[config.mk]
export PLATFORM = asap7
export DESIGN_NAME = sd2vc_tx_flat
export DESIGN_NICKNAME = d
export VERILOG_FILES = /design/src/rtl/sdlib_vc_pkg.sv /design/src/rtl/sd2vc_tx_if.sv /design/src/rtl/vc_credit_ctr.sv /design/src/rtl/sd2vc_tx.sv /design/src/flat_wrapper.sv
export SDC_FILE = /design/constraint.sdc
export NUM_CORES = 1
export LEC_CHECK = 0
export BUFFER_PORTS_ARGS = -buffer_cell BUFx2_ASAP7_75t_R
export CAP_MARGIN = 20
export CORE_ASPECT_RATIO = 2
export CORE_MARGIN = 0.75
export CORE_UTILIZATION = 55
export CORNER = TC
export DETAILED_ROUTE_END_ITERATION = 8
export GPL_TIMING_DRIVEN = 0
export PLACE_DENSITY_LB_ADDON = 0.1
export SYNTH_ARGS = -nofsm -noshare
export SYNTH_HDL_FRONTEND = slang
export SYNTH_SLANG_ARGS = --single-unit
[constraint.sdc]
# times in ps, capacitances in fF
create_clock -name clk -period 450 [get_ports clk]
set_input_delay 22.5 -clock clk [delete_from_list [all_inputs] [get_ports clk]]
set_output_delay 22.5 -clock clk [all_outputs]
set_load 0.5 [all_outputs]
[src/rtl/sdlib_vc_pkg.sv]
// Shared definitions for both ends of the sdlib valid/credit link.
// The state encodings cover the link-opening phase only. The terminal run phase is a separate flag.
package sdlib_vc_pkg;

    localparam logic [1:0] s_idle  = 2'd0;
    localparam logic [1:0] s_wake0 = 2'd1;
    localparam logic [1:0] s_wake1 = 2'd2;
    localparam logic [1:0] s_wait  = 2'd3;

    localparam int unsigned wakeup_pattern_def = 1;

    function automatic int unsigned cnt_width(input int unsigned max_val);
        return $clog2(max_val + 1);
    endfunction

endpackage

[src/rtl/sd2vc_tx_if.sv]
// Bundles the upstream srdy/drdy port and the downstream valid/credit link of sd2vc_tx.
// master is the converter's view. slave is the view of the surrounding logic.
interface sd2vc_tx_if #(parameter int width = 8) ();
  logic             c_srdy;
  logic             c_drdy;
  logic [width-1:0] c_data;
  logic             p_vld;
  logic [width-1:0] p_data;
  logic             p_cr;
  logic             err_ovf;

  modport master (input c_srdy, c_data, p_cr, output c_drdy, p_vld, p_data, err_ovf);
  modport slave  (output c_srdy, c_data, p_cr, input c_drdy, p_vld, p_data, err_ovf);
endinterface

[src/rtl/vc_credit_ctr.sv]
// Saturating credit counter with a sticky overflow flag. The counter updates one cycle after inc/dec.
// A simultaneous inc and dec cancel each other. An inc at full count without dec saturates the count and sets ovf.
module vc_credit_ctr #(
  parameter int depth = 16,
  localparam int cw = $clog2(depth + 1)
) (
  input  logic          clk,
  input  logic          reset,
  input  logic          inc,
  input  logic          dec,
  input  logic          en,
  output logic [cw-1:0] count,
  output logic          nonzero,
  output logic          ovf
);

  always_ff @(posedge clk or negedge reset) begin
    if (!reset) begin
      count <= '0;
      ovf   <= 1'b0;
    end else if (en) begin
      if (inc && !dec) begin
        if (count == cw'(depth)) ovf <= 1'b1;
        else                     count <= count + 1'b1;
      end else if (dec && !inc) begin
        count <= count - 1'b1;
      end
    end
  end

  assign nonzero = (count != '0);

endmodule

[src/rtl/sd2vc_tx.sv]
// Converts srdy/drdy to valid/credit on the producer side. It opens the link with a wakeup handshake.
// Data latency is 1 cycle. c_drdy is low until the first credit arrives and whenever no credits are left.
// Optional macro SDLIB_SD2VC_REGINP_EN registers p_cr before any use.
module sd2vc_tx
  import sdlib_vc_pkg::*;
#(
  parameter int               depth          = 16,
  parameter int               width          = 8,
  parameter logic [width-1:0] wakeup_pattern = width'(wakeup_pattern_def),
  parameter int               wake_gap       = 16
) (
  input  logic         clk,
  input  logic         reset,
  sd2vc_tx_if.master   link
);

  localparam int cw = cnt_width(depth);
  localparam int gw = cnt_width(wake_gap);

  logic [1:0]    state;
  logic          run;
  logic [gw-1:0] gap;
  logic          cr;
  logic          xfer;
  logic          cnt_en;
  logic          crnz;
  logic [cw-1:0] crcnt;
  logic          unused_crcnt;

`ifdef SDLIB_SD2VC_REGINP_EN
  logic cr_q;
  always_ff @(posedge clk or negedge reset) begin
    if (!reset) cr_q <= 1'b0;
    else        cr_q <= link.p_cr;
  end
  assign cr = cr_q;
`else
  assign cr = link.p_cr;
`endif

  assign link.c_drdy = run & crnz;
  assign xfer        = link.c_srdy & link.c_drdy;
  assign cnt_en      = run | (state == s_wait);
  assign unused_crcnt = ^crcnt;

  vc_credit_ctr #(.depth(depth)) u_ctr (
    .clk     (clk),
    .reset   (reset),
    .inc     (cr),
    .dec     (xfer),
    .en      (cnt_en),
    .count   (crcnt),
    .nonzero (crnz),
    .ovf     (link.err_ovf)
  );

  // When run is set, state freezes at s_wait. Only the data path is active after that.
  always_ff @(posedge clk or negedge reset) begin
    if (!reset) begin
      state       <= s_idle;
      run         <= 1'b0;
      gap         <= gw'(wake_gap);
      link.p_vld  <= 1'b0;
      link.p_data <= '0;
    end else begin
      link.p_vld <= 1'b0;
      if (run) begin
        if (xfer) begin
          link.p_vld  <= 1'b1;
          link.p_data <= link.c_data;
        end
      end else begin
        case (state)
          s_idle: begin
            if (gap == gw'(1)) begin
              state       <= s_wake0;
              link.p_vld  <= 1'b1;
              link.p_data <= wakeup_pattern;
            end else begin
              gap <= gap - 1'b1;
            end
          end
          s_wake0: begin
            state       <= s_wake1;
            link.p_vld  <= 1'b1;
            link.p_data <= ~wakeup_pattern;
          end
          s_wake1: begin
            state <= s_wait;
            gap   <= gw'(wake_gap);
          end
          s_wait: begin
            // A credit takes priority over an expiring retry timer.
            if (cr) begin
              run <= 1'b1;
            end else if (gap == gw'(1)) begin
              state       <= s_wake0;
              link.p_vld  <= 1'b1;
              link.p_data <= wakeup_pattern;
            end else begin
              gap <= gap - 1'b1;
            end
          end
        endcase
      end
    end
  end

endmodule

[src/flat_wrapper.sv]
// flat-port wrapper written by rule: the top's interface ports become plain ports
module sd2vc_tx_flat import sdlib_vc_pkg::*;
#(
  parameter int               depth          = 16,
  parameter int               width          = 8,
  parameter logic [width-1:0] wakeup_pattern = width'(wakeup_pattern_def),
  parameter int               wake_gap       = 16
)
  (clk, reset, link_c_srdy, link_c_data, link_p_cr, link_c_drdy, link_p_vld, link_p_data, link_err_ovf);
  sd2vc_tx_if #(.width(width)) link_i ();
  input  logic clk;
  input  logic reset;
  input wire logic [$bits(link_i.c_srdy)-1:0] link_c_srdy;
  input wire logic [$bits(link_i.c_data)-1:0] link_c_data;
  input wire logic [$bits(link_i.p_cr)-1:0] link_p_cr;
  output wire logic [$bits(link_i.c_drdy)-1:0] link_c_drdy;
  output wire logic [$bits(link_i.p_vld)-1:0] link_p_vld;
  output wire logic [$bits(link_i.p_data)-1:0] link_p_data;
  output wire logic [$bits(link_i.err_ovf)-1:0] link_err_ovf;
  assign link_i.c_srdy = link_c_srdy;
  assign link_i.c_data = link_c_data;
  assign link_i.p_cr = link_p_cr;
  assign link_c_drdy = link_i.c_drdy;
  assign link_p_vld = link_i.p_vld;
  assign link_p_data = link_i.p_data;
  assign link_err_ovf = link_i.err_ovf;
  sd2vc_tx #(.depth(depth), .width(width), .wakeup_pattern(wakeup_pattern), .wake_gap(wake_gap)) u_core (.clk(clk), .reset(reset), .link(link_i));
endmodule
[asap7_excerpts/config.mk]
# Some lines of asap7/config.mk
# The design's config.mk overrides what is set with ?=.
export DONT_USE_CELLS          = *x1p*_ASAP7* *xp*_ASAP7*
export DONT_USE_CELLS          += SDF* ICG*
export IO_PLACER_H             ?= M4
export IO_PLACER_V             ?= M5
export PLACE_DENSITY ?= 0.60
export MIN_ROUTING_LAYER       ?= M2
export MIN_CLK_ROUTING_LAYER   ?= M4
export MAX_ROUTING_LAYER       ?= M7
[asap7_excerpts/tech.lef]
# Some lines of asap7/lef/asap7_tech_1x_201209.lef
LAYER M2
  TYPE ROUTING ;
  DIRECTION HORIZONTAL ;
  WIDTH 0.018 ;
  PITCH 0.045 0.036 ;
END M2
LAYER M3
  TYPE ROUTING ;
  DIRECTION VERTICAL ;
  PITCH 0.036 ;
  WIDTH 0.018 ;
END M3
LAYER M4
  TYPE ROUTING ;
  DIRECTION HORIZONTAL ;
  PITCH 0.048 ;
  WIDTH 0.024 ;
END M4
LAYER M5
  TYPE ROUTING ;
  DIRECTION VERTICAL ;
  PITCH 0.048 ;
  WIDTH 0.024 ;
END M5
LAYER M6
  TYPE ROUTING ;
  DIRECTION HORIZONTAL ;
  PITCH 0.064 ;
  WIDTH 0.032 ;
END M6
LAYER M7
  TYPE ROUTING ;
  DIRECTION VERTICAL ;
  PITCH 0.064 ;
  WIDTH 0.032 ;
  TYPE ROUTING ;
  DIRECTION VERTICAL ;
END M7
# Some lines of asap7/lef/asap7sc7p5t_28_R_1x_220121a.lef
SITE asap7sc7p5t
  CLASS CORE ;
  SIZE 0.054 BY 0.270 ;
END asap7sc7p5t
[asap7_excerpts/setRC.tcl]
# Some lines of asap7/setRC.tcl
# Resistance in kohm and capacitance in fF, per um of wire. Final timing uses extracted values instead.
set_layer_rc -layer M2 -resistance 4.62311E-02 -capacitance 1.84542E-01
set_layer_rc -layer M3 -resistance 3.63251E-02 -capacitance 1.53955E-01
set_layer_rc -layer M4 -resistance 2.03083E-02 -capacitance 1.89434E-01
set_layer_rc -layer M5 -resistance 1.93005E-02 -capacitance 1.71593E-01
set_layer_rc -layer M6 -resistance 1.18619E-02 -capacitance 1.76146E-01
set_layer_rc -layer M7 -resistance 1.25311E-02 -capacitance 1.47030E-01
set_wire_rc -signal -resistance 3.23151E-02 -capacitance 1.73323E-01
set_wire_rc -clock -resistance 5.13971E-02 -capacitance 1.44549E-01
[asap7_excerpts/cells.lib]
/* Parts of the Liberty data used for synthesis and timing (excerpt, values as in the source). It
   holds, for a selection of cell families, the type with the most instances after synthesis (run
   1). It also covers part of the worst setup path after layout (run 1). Some of that path's arcs
   have their delay table, with only the index points near the path's slews and loads. Where several
   tables fit an arc's edges, the slowest sets its delay; tables that set no delay on this path are
   left out. All files have the units and conditions of the first. Other cells, attributes and
   tables are omitted. */
/* asap7/lib/NLDM/asap7sc7p5t_INVBUF_RVT_TT_nldm_220122.lib.gz */
library (asap7sc7p5t_INVBUF_RVT_TT_nldm_211120) {
  delay_model : table_lookup;
  capacitive_load_unit (1,ff);
  leakage_power_unit : "1pW";
  time_unit : "1ps";
  voltage_unit : "1V";
  nom_temperature : 25;
  nom_voltage : 0.7;
  operating_conditions (PVT_0P7V_25C) {
    process : 1;
    temperature : 25;
    voltage : 0.7;
  }
  cell (INVx1_ASAP7_75t_R) {
    area : 0.04374;
    leakage_power () {
      value : 51.1588;
    }
    pin (Y) {
      direction : output;
      function : "!A";
      max_capacitance : 46.08;
    }
    pin (A) {
      direction : input;
      capacitance : 0.619928;
      rise_capacitance : 0.619928;
      fall_capacitance : 0.619647;
    }
  }
}
/* asap7/lib/NLDM/asap7sc7p5t_OA_RVT_TT_nldm_211120.lib.gz */
library (asap7sc7p5t_OA_RVT_TT_nldm_211120) {
  cell (OA21x2_ASAP7_75t_R) {
    area : 0.10206;
    leakage_power () {
      value : 177.822;
    }
    pin (Y) {
      direction : output;
      function : "(A1 * B) + (A2 * B)";
      max_capacitance : 92.16;
    }
    pin (A1) {
      direction : input;
      capacitance : 0.554684;
      rise_capacitance : 0.547145;
      fall_capacitance : 0.554684;
    }
    pin (A2) {
      direction : input;
      capacitance : 0.584891;
      rise_capacitance : 0.583924;
      fall_capacitance : 0.584891;
    }
    pin (B) {
      direction : input;
      capacitance : 0.572654;
      rise_capacitance : 0.572654;
      fall_capacitance : 0.565111;
    }
  }
}
/* asap7/lib/NLDM/asap7sc7p5t_SEQ_RVT_TT_nldm_220123.lib */
library (asap7sc7p5t_SEQ_RVT_TT_nldm_220123) {
  lu_table_template (delay_template_7x7) {
    variable_1 : input_net_transition;
    variable_2 : total_output_net_capacitance;
  }
  cell (DFFASRHQNx1_ASAP7_75t_R) {
    area : 0.37908;
    leakage_power () {
      value : 288.555;
    }
    pin (QN) {
      direction : output;
      function : "IQN";
      max_capacitance : 46.08;
      timing () {
        related_pin : "CLK";
        timing_sense : non_unate;
        timing_type : rising_edge;
        cell_fall (delay_template_7x7) {
          index_1 ("40, 80, 160");
          index_2 ("2.88, 5.76");
          values ( \
            "77.9739, 91.4094", \
            "86.1947, 99.6339", \
            "97.4044, 110.844" \
          );
        }
      }
    }
    pin (CLK) {
      direction : input;
      capacitance : 0.462899;
      rise_capacitance : 0.462899;
      fall_capacitance : 0.461096;
    }
    pin (D) {
      direction : input;
      capacitance : 0.561679;
      rise_capacitance : 0.561679;
      fall_capacitance : 0.558755;
    }
    pin (RESETN) {
      direction : input;
      capacitance : 0.73979;
      rise_capacitance : 0.73979;
      fall_capacitance : 0.737324;
    }
    pin (SETN) {
      direction : input;
      capacitance : 1.07945;
      rise_capacitance : 1.07724;
      fall_capacitance : 1.07945;
    }
    ff (IQN,IQNN) {
      clear : "!SETN";
      clocked_on : "CLK";
      next_state : "!D";
      preset : "!RESETN";
    }
  }
}
/* asap7/lib/NLDM/asap7sc7p5t_SIMPLE_RVT_TT_nldm_211120.lib.gz */
library (asap7sc7p5t_SIMPLE_RVT_TT_nldm_211120) {
  lu_table_template (delay_template_7x7_x1) {
    variable_1 : input_net_transition;
    variable_2 : total_output_net_capacitance;
  }
  cell (NAND2x2_ASAP7_75t_R) {
    area : 0.1458;
    pin (Y) {
      direction : output;
      function : "(!A) + (!B)";
      max_capacitance : 92.16;
      timing () {
        related_pin : "B";
        timing_sense : negative_unate;
        timing_type : combinational;
        cell_rise (delay_template_7x7_x1) {
          index_1 ("10, 20, 40");
          index_2 ("2.88, 5.76");
          values ( \
            "13.3457, 19.2224", \
            "16.9193, 22.8014", \
            "22.6464, 30.0821" \
          );
        }
      }
    }
    pin (A) {
      direction : input;
      capacitance : 1.92205;
      rise_capacitance : 1.92205;
      fall_capacitance : 1.84754;
    }
    pin (B) {
      direction : input;
      capacitance : 2.03952;
      rise_capacitance : 2.03814;
      fall_capacitance : 2.03952;
    }
  }
  cell (OR3x2_ASAP7_75t_R) {
    area : 0.10206;
    pin (Y) {
      direction : output;
      function : "(A) + (B) + (C)";
      max_capacitance : 92.16;
      timing () {
        related_pin : "C";
        timing_sense : positive_unate;
        timing_type : combinational;
        cell_fall (delay_template_7x7_x1) {
          index_1 ("5, 10, 20");
          index_2 ("2.88, 5.76");
          values ( \
            "39.1877, 45.799", \
            "40.3225, 46.9183", \
            "42.3487, 48.9779" \
          );
        }
      }
    }
    pin (A) {
      direction : input;
      capacitance : 0.59146;
      rise_capacitance : 0.59146;
      fall_capacitance : 0.590717;
    }
    pin (B) {
      direction : input;
      capacitance : 0.551112;
      rise_capacitance : 0.539741;
      fall_capacitance : 0.551112;
    }
    pin (C) {
      direction : input;
      capacitance : 0.58047;
      rise_capacitance : 0.568895;
      fall_capacitance : 0.58047;
    }
  }
  cell (XOR2x1_ASAP7_75t_R) {
    area : 0.17496;
    pin (Y) {
      direction : output;
      function : "(A * !B) + (!A * B)";
      max_capacitance : 46.08;
      timing () {
        related_pin : "A";
        timing_sense : positive_unate;
        timing_type : combinational;
        when : "!B";
        cell_fall (delay_template_7x7_x1) {
          index_1 ("20, 40, 80");
          index_2 ("0.72, 1.44");
          values ( \
            "26.6104, 28.6239", \
            "31.2756, 33.2903", \
            "38.1039, 40.2698" \
          );
        }
      }
    }
    pin (A) {
      direction : input;
      capacitance : 1.519;
      rise_capacitance : 1.519;
      fall_capacitance : 1.50278;
    }
    pin (B) {
      direction : input;
      capacitance : 1.52258;
      rise_capacitance : 1.52258;
      fall_capacitance : 1.4808;
    }
  }
}
The excerpt's cells in the synthesized netlist (run 1)
{ "synth_cells_by_type": {"columns": ["lib_cell", "n", "total_area_um2"], "rows": [
  ["DFFASRHQNx1", 23, 8.719],
  ["INVx1", 19, 0.831],
  ["OA21x2", 11, 1.123],
  ["XOR2x1", 1, 0.175],
  ["NAND2x2", 1, 0.146],
  ["OR3x2", 1, 0.102],
  ["other types (29)", 88, 9.390],
  ["total", 144, 20.485]
]} }

Slew, load and delay along the final worst setup path (run 1)
Extracted parasitics: loads include the wires, and delays are computed at the effective capacitance, not at the whole load.
{ "layout_launch": {"path_type": "register -> register", "launch_clk_at_ps": 49.8} }
{ "layout_arcs": {"columns": ["lib_cell", "pins", "edges", "input_wire_delay_ps", "input_transition_ps", "fanout", "load_cap_fF", "arc_delay_ps", "t_out_ps"], "rows": [
  ["DFFASRHQNx1", "CLK->QN", "rise->fall", 0.0, 40.4, 4, 4.59, 85.6, 135.4],
  ["AND5x1", "C->Y", "fall->fall", 0.7, 52.2, 2, 1.91, 40.2, 176.4],
  ["OR3x2", "C->Y", "fall->fall", 0.1, 17.4, 2, 3.09, 42.1, 218.5],
  ["NAND2x2", "B->Y", "fall->rise", 0.6, 20.8, 2, 5.59, 22.6, 241.7],
  ["INVx6", "A->Y", "rise->fall", 0.4, 32.3, 5, 5.89, 13.0, 255.1],
  ["FAx1", "CI->CON", "fall->rise", 0.8, 15.2, 3, 2.84, 38.5, 294.3],
  ["FAx1", "CI->CON", "rise->fall", 0.2, 72.0, 1, 1.55, 37.7, 332.3],
  ["XOR2x1", "A->Y", "fall->fall", 0.1, 44.4, 1, 0.70, 32.0, 364.3],
  ["AND2x2", "B->Y", "fall->fall", 0.1, 16.7, 1, 1.56, 23.4, 387.7],
  ["XNOR2x1", "B->Y", "fall->rise", 0.1, 10.4, 1, 0.68, 11.4, 399.3]
]} }
{ "layout_capture": {"arrival_ps": 399.3, "t_required_ps": 481.7, "slack_ps": 82.4} }

==> flow_metrics.py, run 1 <==
metrics = {
    "power": {
        "peakVddDrop_mv": 1.74,
        "p_leak_nw": 17.3,
        "power_uw": 187,
        "powerDensity_nw_per_um2": 7330,
    },
    "route": {
        "vias": 1400,
        "dr.pass1.iters": 3,
        "drt_iter0_markers": 12,
        "m2_length_um": 105,
        "postRouteAntennaNets": 0,
        "wl_per_cell_um": 1.44,
        "dr_wl_m3_um": 231,
        "drc": 0,
        "routed_via_density": 5.41,
        "m4WireLength_um": 23,
        "wl_um": 372,
    },
    "clock_network": {
        "postCtsSetupRepairBufs": 0,
        "clk_pin_slew_worst_paths_ps": 43,
        "htree_levels": 1,
        "root_buffer": "BUFx2",
        "cts_tree": "built",
        "cts_resized": 0,
        "cts.sinks": 23,
        "cts_buffers": 3,
        "clock_latency_ps": 50,
        "clock_path_buffers": 2,
    },
    "final_layout": {
        "area_growth_pct": 24.6,
        "drive_gt1_share_pct": 37.6,
        "diodes": 0,
        "nets": 212,
        "final_cells": 259,
        "final_util_pct": 71.5,
        "fillCellCount": 190,
    },
    "worst_setup_path": {
        "r2r_start": "u_core.u_ctr.count[1]$_DFFE_PN0P_",
        "critPathArrivalTime_ps": 399,
        "cp_slowest_cell": "DFFASRHQNx1",
        "worstSetupStartpointType": "register",
        "cpMostUsedCell": "FAx1",
        "critical_path_class": "register to register",
        "worstReg2RegEnd": "u_core.u_ctr.count[3]$_DFFE_PN0P_",
        "crit_path_max_incr_delay_ps": 86,
        "crit_fanout": 5,
        "crit_required_ps": 482,
        "r2r_cells": 9,
        "crit_chain": "AND5x1 > OR3x2 > NAND2x2 > INVx6 > FAx1 > FAx1 > XOR2x1 > AND2x2 > XNOR2x1",
        "rrSetupSlack_ps": 82,
        "crit_path_end_kind": "register",
    },
    "logic_synthesis": {
        "synth_fa_ha_area_share_pct": 2.63,
        "synth-compound-area-share_pct": 15.7,
        "seq_area_frac_synth_pct": 42.6,
        "yosys.cell_types.count": 35,
        "ys_top_cells_by_count": "DFFASRHQNx1 (23), INVx1 (19), OA21x2 (11)",
        "synth_cells": 144,
        "ys.flop_type": "DFFASRHQNx1",
        "yosysWarnings": 1,
        "synth_comb_area_leader": "simple AND/OR/NAND/NOR gates",
        "synthArstFlopShare_pct": 100,
        "ys_seq_elements": 23,
        "syn_avg_cell_area_um2": 0.142,
        "synth_xor_area_share_pct": 5.69,
        "synth_most_common_cell": "DFFASRHQNx1",
        "synth_area_um2": 20.5,
        "ys_top_cells_by_area": "DFFASRHQNx1 (43%), OA21x2 (5.5%), AO21x1 (4.3%), INVx1 (4.1%), OR2x2 (3.8%)",
        "yosysTopAreaCellShare_pct": 42.6,
        "synth_top_area_cell": "DFFASRHQNx1",
        "synthSimpleGateAreaFrac_pct": 23.2,
    },
    "die": {
        "num_io_pins": 23,
        "die_h_um": 10.1,
        "core_area_um2": 35.7,
        "dieArea_um2": 58.9,
        "initial_core_util_pct": 57.4,
        "num_rows": 31,
        "die_width_um": 5.82,
    },
    "place": {
        "dp.cells": 249,
        "detailed_place_hpwl_um": 285,
        "place_congestion": 0.578,
        "io_buffers": 21,
    },
    "sta": {
        "drv_slew": 0,
        "fin_tns_setup_ps": 0,
        "fin_crit_sh_pct": 81.7,
        "fin_crit_ps": 368,
        "fin_worst_skew_ps": 5.40,
        "timing.fmax_mhz": 2720,
        "setup_viol": 0,
        "rsz0062_at_grt": "false",
        "tightestPinTransition_ps": 94.7,
        "hold_viol": 0,
        "max-slew-margin-rel_pct": 70.4,
    },
    "global_routing": {
        "grt_pass1_vias": 1475,
        "grt_max_degree": 23,
        "grt_pass1_wl_um": 624,
        "grt-ovfl-total": 0,
        "grt.total_usage_pct": 8.31,
    },
    "min_path": {
        "min_path_type": "input pin to register",
        "hold-path-cell-count": 3,
        "min_to": "u_core.run$_DFF_PN0_",
        "min_from": "link_p_cr",
    },
    "status": {
        "outcome": "complete, no violations",
    },
    "job": {
        "cap_violations": 0,
    },
}
==> power by group <==
part           total (mW)  leakage (nW)  internal, mW  switching [mW]
Clock              0.0278         0.307       0.00804          0.0197
Sequential         0.0853          4.21        0.0713          0.0140
Combinational      0.0741          12.8        0.0397          0.0344
==> area by class of cell <==
cell class	count	area (um^2)	share of cell area, %
Buffer	8	0.933	3.66
Clock buffer	3	0.219	0.857
Clock inverter	1	0.0875	0.343
Inverter	22	1.11	4.34
Multi-Input combinational cell	90	9.68	37.9
Sequential cell	23	8.72	34.2
Tap cell	62	1.81	7.08
Tie cell	23	1.01	3.94
Timing Repair Buffer	27	1.97	7.71
==> what timing repair did <==
action	4_1_cts	5_1_grt
endpoints found under the hold margin	24	0
endpoints found under the setup margin	0	0
hold buffers	6	0
==> worst max-delay path by stage <==
stage,startpoint,end,depth (start not counted)
6_report,u_core.u_ctr.count[1]$_DFFE_PN0P_,u_core.u_ctr.count[3]$_DFFE_PN0P_,9
5_1_grt,u_core.u_ctr.count[4]$_DFFE_PN0P_,u_core.u_ctr.count[3]$_DFFE_PN0P_,9
4_1_cts,u_core.u_ctr.count[4]$_DFFE_PN0P_,u_core.u_ctr.count[3]$_DFFE_PN0P_,9
3_5_place_dp,u_core.u_ctr.count[4]$_DFFE_PN0P_,u_core.u_ctr.count[3]$_DFFE_PN0P_,9
3_3_place_gp,u_core.u_ctr.count[4]$_DFFE_PN0P_,u_core.u_ctr.count[3]$_DFFE_PN0P_,9
2_1_floorplan,u_core.u_ctr.count[4]$_DFFE_PN0P_,u_core.u_ctr.count[3]$_DFFE_PN0P_,9
==> layer usage <==
layer	track usage (%)	part of all wire, %	vias to the layer above
M1	-	-	552
M2	13.2	28	771
M3	21.8	62	60
M4	1.74	6.2	17
M5	2.67	3.2	0
M6	0	0	0
M7	0	0	-
==> cell usage in the layout, fill, tap and decap left out, types with 2 or more instances in the layout <==
master / n
TIEHIx1: 23
OAI21x1: 2
AND4x1: 5
AOI21x1: 4
OA21x2: 11
NAND3x1: 2
XNOR2x2: 2
NAND2x1: 5
BUFx6f: 4
AND5x1: 3
DFFASRHQNx1: 23
OR2x2: 9
AO21x1: 10
INVx4: 2
OR4x1: 6
OA211x2: 2
INVx1: 19
AND3x1: 4
AND2x2: 3
OR3x1: 3
FAx1: 2
XOR2x2: 2
NOR2x1: 7
XNOR2x1: 2
BUFx2: 32
==> stage by stage <==
| step | setup WS (ps) | instance area [um^2] | hold slack [ps] |
|---|---|---|---|
| 6_report | 82.4 | 25.5 | 10.9 |
| 5_1_grt | 72.7 | 25.5 | 8.36 |
| 4_1_cts | 84.0 | 25.5 | 9.46 |
| 3_5_place_dp | 86.6 | 24.8 | 41.4 |
| 3_3_place_gp | 87.1 | 24.8 | 41.3 |
| 2_1_floorplan | 101 | 21.4 | -4.17 |
==> critical path, delay by kind of cell (launching register included) <==
family / cells / cell delay [ps]
adder cells (fa/ha/maj): 2 / 76
XOR/XNOR: 2 / 43
buffers and inverters: 1 / 13
AND/OR/NAND/NOR: 4 / 128
flip-flops: 1 / 86
==> state kept, by name (all words and copies together) (netlist names) <==
| name | cells |
|---|---|
| u_core.u_ctr.count | 5 |
| u_core.u_ctr.ovf | 1 |
| u_core.link.p_data | 8 |
| u_core.link.p_vld | 1 |
| u_core.state | 2 |
| u_core.run | 1 |
| u_core.gap | 5 |
==> cells by family after synthesis <==
| group | Yosys count |
|---|---|
| AND/OR/NAND/NOR | 49 |
| other | 1 |
| flip-flops | 23 |
| AO/OA/AOI/OAI | 31 |
| adder cells (fa/ha/maj) | 3 |
| XOR/XNOR | 7 |
| buffers and inverters | 30 |
(Power assumes the default switching activity.)
==> inputs of run 2 (changes only) <==
--- a/config.mk
+++ b/config.mk
@@ -5,11 +5,12 @@
 export SDC_FILE = /design/constraint.sdc
 export NUM_CORES = 1
 export LEC_CHECK = 0
+export ABC_AREA = 1
 export BUFFER_PORTS_ARGS = -buffer_cell BUFx2_ASAP7_75t_R
 export CAP_MARGIN = 20
 export CORE_ASPECT_RATIO = 2
 export CORE_MARGIN = 0.75
-export CORE_UTILIZATION = 55
+export CORE_UTILIZATION = 52
 export CORNER = TC
 export DETAILED_ROUTE_END_ITERATION = 8
 export GPL_TIMING_DRIVEN = 0
==> constraint.sdc (replaced) <==
# times in ps, capacitances in fF
create_clock -name clk -period 320 [get_ports clk]
set_input_delay 16 -clock clk [delete_from_list [all_inputs] [get_ports clk]]
set_output_delay 16 -clock clk [all_outputs]
set_load 0.5 [all_outputs]
==> run 2 against run 1 <==
Compared with the run above:
- clock power up 38%
- count of clock-buffer cells in the layout is 1 higher
- die area up 9.0%
- first-iteration DRC count fell by 17%
- worst setup slack lost 70 ps
- sequential share of layout area shrank 3.3 points
- hold slack worse by 9.5 ps
- routed wire length rose by 0.81%
==> flow_metrics.py, run 2 <==
metrics = {
    "route": {
        "routed_via_density": 5.07,
        "wl_per_cell_um": 1.28,
        "m4WireLength_um": 22,
        "dr_wl_m3_um": 226,
        "dr.pass1.iters": 2,
        "m2_length_um": 117,
        "drt_iter0_markers": 10,
        "wl_um": 375,
        "postRouteAntennaNets": 0,
        "vias": 1492,
        "drc": 0,
    },
    "final_layout": {
        "fillCellCount": 211,
        "final_common_cell": "BUFx2",
        "drive_gt1_share_pct": 34.6,
        "area_growth_pct": 31.2,
        "top_register": "u_core.link.p_data",
        "multi_input_area_um2": 11.0,
        "final_cell_mix": "BUFx2 (44), INVx1 (25), DFFASRHQNx1 (23), TIEHIx1 (23), AOI21x1 (21)",
        "nets": 243,
        "diodes": 0,
        "top_regs": "u_core.link.p_data: 8 flops, u_core.gap: 5 flops, u_core.u_ctr.count: 5 flops",
        "final_util_pct": 70.0,
        "largest_reg_flops": 8,
        "regArea_um2": 8.72,
    },
    "logic_synthesis": {
        "ys_seq_elements": 23,
        "ys_top_cells_by_area": "DFFASRHQNx1 (40%), AOI21x1 (11%), NOR2x1 (8.1%), OAI21x1 (5.4%), INVx1 (5.1%)",
        "yosysTopAreaCellShare_pct": 40.4,
        "synth_area_um2": 21.6,
        "yosysWarnings": 1,
        "yosys.cell_types.count": 28,
        "synth_cells": 155,
        "seq_area_frac_synth_pct": 40.4,
        "ys_top_cells_by_count": "INVx1 (25), DFFASRHQNx1 (23), AOI21x1 (21)",
        "synth_top_area_cell": "DFFASRHQNx1",
        "synth_most_common_cell": "INVx1",
        "synthArstFlopShare_pct": 100,
        "ys.flop_type": "DFFASRHQNx1",
        "syn_avg_cell_area_um2": 0.139,
    },
    "sta": {
        "drv_slew": 0,
        "timing.fmax_mhz": 3250,
        "setup_viol": 0,
        "fin_crit_ps": 308,
        "worst_slack_ps": 12.3,
        "fin_worst_skew_ps": 4.53,
        "hold_viol": 0,
        "max-slew-margin-rel_pct": 69.3,
        "tightestPinTransition_ps": 98.2,
        "fin_crit_sh_pct": 96.2,
    },
    "place": {
        "place_congestion": 0.491,
        "io_buffers": 22,
        "detailed_place_hpwl_um": 280,
        "dp_slack_ps": -35.7,
    },
    "power": {
        "p_leak_nw": 19.4,
        "power_frac_seq_pct": 37.6,
        "p_sw_share_pct": 38.3,
        "p_switching_uw": 125,
        "peakVddDrop_mv": 3.47,
        "p_clk_share_pct": 11.8,
        "power.internal_uw": 201,
        "power_uw": 325,
        "combPwrFrac_pct": 50.6,
        "powerDensity_nw_per_um2": 11500,
    },
    "worst_setup_path": {
        "worstSetupStartpointType": "register",
        "crit_fanout": 3,
        "crit_required_ps": 356,
        "crit_path_end_kind": "register",
        "critPathArrivalTime_ps": 344,
        "critical_path_class": "register to register",
    },
    "global_routing": {
        "grt.total_usage_pct": 7.91,
        "grt-ovfl-total": 0,
        "grt_pass1_vias": 1549,
        "grt_pass1_wl_um": 637,
        "grt_max_degree": 23,
    },
    "die": {
        "core_area_um2": 40.4,
        "die_h_um": 10.6,
        "initial_core_util_pct": 53.4,
        "dieArea_um2": 64.2,
        "num_io_pins": 23,
        "num_rows": 33,
        "die_width_um": 6.05,
    },
    "status": {
        "outcome": "complete, no violations",
    },
    "clock_network": {
        "clk_pin_slew_worst_paths_ps": 39,
        "clock_path_buffers": 2,
        "htree_levels": 1,
        "cts_buffers": 3,
        "root_buffer": "BUFx2",
        "cts_resized": 0,
        "cts.sinks": 23,
        "clock_latency_ps": 49,
        "cts_tree": "built",
    },
    "min_path": {
        "min_path_type": "input pin to register",
    },
    "job": {
        "cap_violations": 0,
    },
}
==> run 2: changes by cell type in the layout (fill, tap and decap cells not counted), moves of 3 or more <==
cell / change
OA21x2: -6
BUFx2: +12
INVx1: +6
AOI21x1: +17
OR4x1: -5
NOR2x2: +3
AND5x1: -3
OR2x2: -8
BUFx3: +7
AND4x1: -4
NOR2x1: +13
OAI21x1: +8
==> run 2: kinds of logic (layout without fill, tap and decap cells) <==
group | Yosys count | in the layout | synth area share (%)
buffers and inverters | 30 | 81 | 8.25
flip-flops | 23 | 23 | 40.4
other | 1 | 23 | 0.203
AO/OA/AOI/OAI | 46 | 46 | 23.3
AND/OR/NAND/NOR | 47 | 47 | 21.4
XOR/XNOR | 6 | 6 | 4.53
adder cells (fa/ha/maj) | 2 | 2 | 1.89
==> run 2: worst max-delay path: stages (launching register included) <==
cell	delay, ps
DFFASRHQNx1	77
NAND2x2	20
NOR2x1	15
AOI21x1	18
AOI21x1	19
FAx1	37
AND3x1	31
INVx1	10
NAND2x1	14
NAND2x1	14
INVx1	14
AOI21x1	12
NOR2x1	13
==> run 2: routing by layer <==
metal / share of wire (%) / global-route usage, % / up-vias
M1: - / - / 607
M2: 31 / 13.9 / 822
M3: 60 / 19.9 / 55
M4: 5.9 / 1.31 / 8
M5: 2.1 / 2.46 / 0
M6: 0 / 0 / 0
M7: 0 / 0 / -
==> run 2: area by class of cell <==
cell class                 count  share of cell area [%]
multi-input combinational    101                    39.0
sequential                    23                    30.8
timing repair buffer          47                    12.5
tap                           66                    6.80
inverter                      26                    4.07
tie                           23                    3.56
buffer                         4                    2.22
clock buffer                   4                    1.03
==> run 2: what timing repair did <==
| action | CTS | global route |
|---|---|---|
| setup buffers | 6 | 2 |
| gates cloned | 0 | 0 |
| pin swaps | 2 | 3 |
| hold endpoints to repair | 31 | 0 |
| hold buffers | 17 | 0 |
| setup endpoints to repair | 3 | 1 |
==> run 2: path summary, 6_finish.rpt <==
check,startpoint,end,slack (ps),depth (start not counted)
hold reg to reg,u_core.link.p_data[0]$_DFFE_PN0P_,u_core.link.p_data[0]$_DFFE_PN0P_,64,3
hold / removal,link_c_data[3],u_core.link.p_data[3]$_DFFE_PN0P_,1,4
setup reg to reg,u_core.u_ctr.count[2]$_DFFE_PN0P_,u_core.u_ctr.count[4]$_DFFE_PN0P_,12,12
setup / recovery,u_core.u_ctr.count[2]$_DFFE_PN0P_,u_core.u_ctr.count[4]$_DFFE_PN0P_,12,12
max in group asynchronous,reset,u_core.gap[3]$_DFFE_PN0P_,252,5
min in group asynchronous,reset,u_core.gap[4]$_DFFE_PN1P_,14,5
==> run 2: metrics by stage <==
stage                     instances  instance area, um^2  hold WS (ps)  setup TNS [ps]
after floorplan                 177                 22.5         -10.7           -13.8
after global placement          265                 26.1          35.0           -55.1
after detailed placement        265                 26.1          35.4           -65.9
after CTS                       292                 28.1         0.263               0
after global routing            294                 28.3         0.523        -0.00544
final                           294                 28.3          1.40               0
==> run 2: power groups by stage <==
| stage | registers [mW] | logic [mW] | clock network, mW |
|---|---|---|---|
| after CTS | 0.122 | 0.159 | 0.0391 |
| after global placement | 0.131 | 0.133 | 0 |
| final | 0.122 | 0.165 | 0.0383 |
| after global routing | 0.124 | 0.173 | 0.0411 |
| after floorplan | 0.130 | 0.114 | 0 |
| after detailed placement | 0.133 | 0.135 | 0 |
